**src/rtl/dm_arbiter.sv**
```systemverilog
// Data-memory arbiter between the CPU MEM stage and a DMA/context-save master.
// Optional round-robin tie-break when DM_ARB_RR_EN is defined; default is fixed CPU priority.
module dm_arbiter #(
  parameter int unsigned MAX_WAIT  = 8,
  parameter int unsigned BURST_MAX = 16
) (
  input  logic        clk,
  input  logic        rst,
  input  logic        cpu_req,
  input  logic        cpu_wr,
  input  logic [29:0] cpu_addr,
  input  logic [3:0]  cpu_be,
  input  logic        cpu_u,
  input  logic [31:0] cpu_wdata,
  output logic        cpu_gnt,
  output logic        cpu_stall,
  output logic [31:0] cpu_rdata,
  output logic        cpu_rvalid,
  input  logic        dma_req,
  input  logic        dma_wr,
  input  logic [29:0] dma_addr,
  input  logic [3:0]  dma_be,
  input  logic        dma_u,
  input  logic [31:0] dma_wdata,
  input  logic        dma_last,
  output logic        dma_gnt,
  output logic [31:0] dma_rdata,
  output logic        dma_rvalid,
  output logic [29:0] dm_addr,
  output logic [3:0]  dm_be,
  output logic        dm_u,
  output logic [31:0] dm_din,
  output logic        dm_read,
  output logic        dm_wr,
  input  logic [31:0] dm_dout,
  output logic        err
);

  localparam logic [7:0] MAX_WAIT_C  = 8'(MAX_WAIT);
  localparam logic [7:0] BURST_MAX_C = 8'(BURST_MAX);

  typedef enum logic {ARB, DMA_OWN} state_t;

  state_t      state;
  logic [7:0]  wait_cnt;
  logic [7:0]  beat_cnt;
  logic        last_dma;
  logic        cpu_prio;

  logic        cpu_win, dma_win, any_gnt;
  logic        win_wr, be_ok;
  logic [3:0]  win_be;
  logic [31:0] rd_word;

  // Grants are gated by reset so an asserted reset kills any in-flight access at once.
  always_comb begin
    cpu_win = 1'b0;
    dma_win = 1'b0;
    if (rst) begin
      if (state == DMA_OWN) begin
        dma_win = dma_req;
        cpu_win = cpu_req & ~dma_req;
      end else if (cpu_req && dma_req) begin
        if (cpu_prio) begin
          cpu_win = 1'b1;
        end else if (wait_cnt >= MAX_WAIT_C) begin
          dma_win = 1'b1;
        end else begin
`ifdef DM_ARB_RR_EN
          dma_win = ~last_dma;
          cpu_win = last_dma;
`else
          cpu_win = 1'b1;
`endif
        end
      end else begin
        cpu_win = cpu_req;
        dma_win = dma_req;
      end
    end
  end

  assign any_gnt   = cpu_win | dma_win;
  assign cpu_gnt   = cpu_win;
  assign dma_gnt   = dma_win;
  assign cpu_stall = cpu_req & ~cpu_win;

  assign win_wr = dma_win ? dma_wr : cpu_wr;
  assign win_be = dma_win ? dma_be : cpu_be;

  always_comb begin
    case (win_be)
      4'b0001, 4'b0010, 4'b0100, 4'b1000,
      4'b0011, 4'b1100, 4'b1111: be_ok = 1'b1;
      default:                   be_ok = 1'b0;
    endcase
  end

  assign dm_addr = !any_gnt ? '0 : (dma_win ? dma_addr  : cpu_addr);
  assign dm_din  = !any_gnt ? '0 : (dma_win ? dma_wdata : cpu_wdata);
  assign dm_u    = any_gnt & (dma_win ? dma_u : cpu_u);
  assign dm_be   = any_gnt ? win_be : '0;
  assign dm_read = any_gnt & be_ok & ~win_wr;
  assign dm_wr   = any_gnt & be_ok & win_wr;

  assign rd_word = be_ok ? dm_dout : '0;

  always_ff @(posedge clk or negedge rst) begin
    if (!rst) begin
      state      <= ARB;
      wait_cnt   <= '0;
      beat_cnt   <= '0;
      last_dma   <= 1'b0;
      cpu_prio   <= 1'b0;
      cpu_rdata  <= '0;
      dma_rdata  <= '0;
      cpu_rvalid <= 1'b0;
      dma_rvalid <= 1'b0;
      err        <= 1'b0;
    end else begin
      cpu_rvalid <= cpu_win & ~cpu_wr;
      dma_rvalid <= dma_win & ~dma_wr;
      if (cpu_win && !cpu_wr) cpu_rdata <= rd_word;
      if (dma_win && !dma_wr) dma_rdata <= rd_word;
      err <= any_gnt & ~be_ok;
      if (any_gnt) last_dma <= dma_win;

      if (dma_win)
        wait_cnt <= '0;
      else if (dma_req && wait_cnt != 8'hFF)
        wait_cnt <= wait_cnt + 8'd1;

      // cpu_prio lives for exactly one ARB cycle after a forced release.
      case (state)
        ARB: begin
          cpu_prio <= 1'b0;
          if (dma_win && !dma_last) begin
            if (BURST_MAX_C <= 8'd1) begin
              cpu_prio <= 1'b1;
            end else begin
              state    <= DMA_OWN;
              beat_cnt <= 8'd1;
            end
          end
        end
        DMA_OWN: begin
          if (!dma_req || dma_last) begin
            state    <= ARB;
            beat_cnt <= '0;
          end else if (beat_cnt + 8'd1 >= BURST_MAX_C) begin
            state    <= ARB;
            beat_cnt <= '0;
            cpu_prio <= 1'b1;
          end else begin
            beat_cnt <= beat_cnt + 8'd1;
          end
        end
        default: state <= ARB;
      endcase
    end
  end

endmodule

```
**config.mk**
```make
export PLATFORM = asap7
export DESIGN_NAME = dm_arbiter
export DESIGN_NICKNAME = d
export VERILOG_FILES = /design/src/rtl/dm_arbiter.sv
export SDC_FILE = /design/constraint.sdc
export NUM_CORES = 1
export LEC_CHECK = 0
export ABC_AREA = 1
export ABC_CLOCK_PERIOD_IN_PS = 480
export BUFFER_PORTS_ARGS = -buffer_cell BUFx2_ASAP7_75t_R
export CAP_MARGIN = 20
export CORE_ASPECT_RATIO = 0.8
export CORE_MARGIN = 0.5
export CORE_UTILIZATION = 48
export CORNER = TC
export DETAILED_ROUTE_END_ITERATION = 8
export PLACE_DENSITY = 0.8
export SLEW_MARGIN = 25
export SYNTH_ARGS = -nofsm -noshare
export SYNTH_HDL_FRONTEND = slang
export SYNTH_SLANG_ARGS = --single-unit
```
**constraint.sdc**
```tcl
# times in ps, capacitances in fF
create_clock -name clk -period 480 [get_ports clk]
set_clock_uncertainty 5 [all_clocks]
set_input_delay 72 -clock clk [delete_from_list [all_inputs] [get_ports clk]]
set_output_delay 72 -clock clk [all_outputs]
set_load 2 [all_outputs]
```
==> out/summary.txt <==
hold slack final -> 10.2 ps
Die ar. -> 193 sq um
Global Route M4 Usage -> 0.0594
CP arrival -> 397 ps
Hold Crit Class -> in -> async
worst-margin pin slew -> 138 ps
DRC Markers -> 0
GRT M2 Usage -> 0.269
H-Tree Depth -> 3
nets@finish -> 1223
Root Buffer -> BUFx4
M3 usage in global routing -> 0.206
ANT cells -> 0
Simple-Gate Fraction of Synth Area -> 0.321
Core ar. -> 163 sq um
post-DP HPWL -> 1.54 mm
# clock sinks -> 81
critical path class -> reg -> out
adder-cell area share of the yosys netlist -> 0
port bufs -> 311
most common cell after layout, fill and taps aside -> BUFx2
clock latency on the worst-skew pair -> 64 ps
mapped cell area -> 79.9 sq um
Die W -> 15.4 um
vias in the first global route -> 6294
max-cap viol count -> 0
total CTS buffers -> 9
r2r setup slk -> 55 ps
share of cells above drive strength 1 -> 0.464
CTS tree -> done
Bufs on Longest Clock Path -> 2
Ys Warns -> 1
post-layout util -> 0.674
post-synthesis sequential area ratio -> 0.384
wire per inst -> 1.68 um
Area Overhead vs Synth -> 37.4%
fillers -> 938
1st-iter DRT viols -> 115
drt via density -> 6.01
setup TNS -> 0 ps
Relative slew margins -> 0.569
DR vias -> 6845
GP Congestion -> 0.583
post-synthesis cell count -> 669
Initial Util -> 0.491
GRT Max-Usage Layer -> M2
leak pwr -> 83.0 nW
Max rail drop VDD -> 3.06 mV
total wire length -> 1.92 mm
global route overflow -> 0
Syn Area/Cell -> 0.119 sq um
Slew Limit Fails -> 0
status -> finished, final reports clean
Final ANT Viol Nets -> 0
Power Density -> 9240 nW/um^2
CP Capture Type -> output pin
CP startpoint kind -> register
largest family of logic cells by synthesized area -> simple AND/OR/NAND/NOR gates
post-synthesis xor/xnor area fraction -> 0
WP data required -> 403 ps
GR Util All Layers -> 0.118
Final Hold Fails -> 0
RSZ-0062 raised after global routing -> true
die height -> 12.5 um
first-pass GRT wire length -> 2.93 mm
FF+latch count, synth -> 81
compound-cell area share of the yosys netlist -> 0.199
final setup vio count -> 0
CTS clk-pin slew, worst paths -> 26 ps
register area -> 30.7 sq um
drt first pass iters -> 4
fin crit period -> 474 ps
Max Freq -> 2110 MHz
final worst path period share -> 0.987
total power draw -> 1.01 mW
num rows -> 42
top fanout value on the critical path -> 63
synth unique cells -> 22
IO Pins -> 312
largest net degree at the start of global routing -> 77
Multi-input gate area -> 41.6 sq um
commonest cells after routing, fill and taps aside -> 312 x BUFx2, 134 x AND2x2, 100 x INVx1
-- metrics by stage --
step                      area, sq um  worst slack (ps)  cells
after floorplan                  83.4              64.3    749
after global placement            106              44.2   1115
after detailed placement          106              35.7   1115
after CTS                         109              1.17   1132
after global routing              110             -2.08   1139
final                             110              6.24   1139
-- Yosys cell counts --
cell	instances	area, sq um
AOI22x1	1	0.146
BUFx3	1	0.0875
OR2x2	2	0.175
OA21x2	2	0.204
AND3x1	11	0.962
BUFx2	35	2.55
AOI21x1	70	8.16
NOR2x1	83	7.26
OAI21x1	5	0.583
OA211x2	1	0.117
AND4x1	1	0.102
INVx1	102	4.46
NAND2x1	58	5.07
TIEHIx1	1	0.0437
AO21x1	71	6.21
DFFASRHQNx1	81	30.7
AOI211x1	1	0.175
AND2x2	136	11.9
BUFx6f	3	0.437
BUFx4f	1	0.117
AO22x1	2	0.262
NAND3x1	1	0.160
-- power by group --
| part | internal (mW) | switching (mW) | total, mW |
|---|---|---|---|
| sequential | 0.303 | 0.0274 | 0.330 |
| clock | 0.0487 | 0.0758 | 0.125 |
| combinational | 0.245 | 0.314 | 0.559 |
-- flip-flops by register name (all words and copies together) (netlist names) --
register and cells:
err 1, cpu_rvalid 1, dma_rdata 32, beat_cnt 4, state 1, dma_rvalid 1
wait_cnt 8, cpu_rdata 32, cpu_prio 1
-- path summary, 6_finish.rpt --
check / cells past startpoint / to / startpoint
min in group clk: 3 / dma_rdata[7] / dm_dout[7]
hold / removal: 2 / beat_cnt[2] / rst
setup reg to reg: 12 / dma_rdata[11] / wait_cnt[4]
hold reg to reg: 1 / wait_cnt[2] / wait_cnt[2]
max in group asynchronous: 5 / dma_rdata[9] / rst
setup / recovery: 10 / dm_din[23] / wait_cnt[7]
-- logic make-up (layout without fill, tap and decap cells) --
logic type	count (synthesis)	in the layout
and+or+nand+nor	292	292
AOI/OAI and AO/OA	153	153
DFF	81	81
other	1	81
buffers and inverters	142	448
-- layer usage --
layer / up-vias / routed length (um)
M2: 3337 / 647
M7: - / 0
M5: 0 / 196
M4: 217 / 276
M3: 571 / 798
M6: 0 / 0
M1: 2720 / -
-- final cells by class --
cell class / instances / area share
repair buffers: 330 / 0.228
clock buffers: 10 / 0.00996
clock inverters: 6 / 0.00757
multi-input cells: 445 / 0.379
tie cells: 81 / 0.0323
inverters: 102 / 0.0409
well taps: 84 / 0.0223
flip-flops and latches: 81 / 0.280
-- critical path, cell delays in order, from the launching register on --
cell and delay (ps):
DFFASRHQNx1 69, AND2x2 31, INVx1 12, OAI21x1 13, AO22x1 33, AND2x2 27, NOR2x1 17, INVx2 13
BUFx6f 33, AND2x2 39, BUFx2 23
-- timing repair --
item | in CTS | in global routing
endpoints found under the hold margin | 5 | 0
gates resized for setup | 2 | 4
pin swaps | 0 | 3
endpoints found under the setup margin | 10 | 65
setup buffers | 0 | 5
hold buffers | 1 | 0
Note: power is estimated with default switching activity, not from simulation.
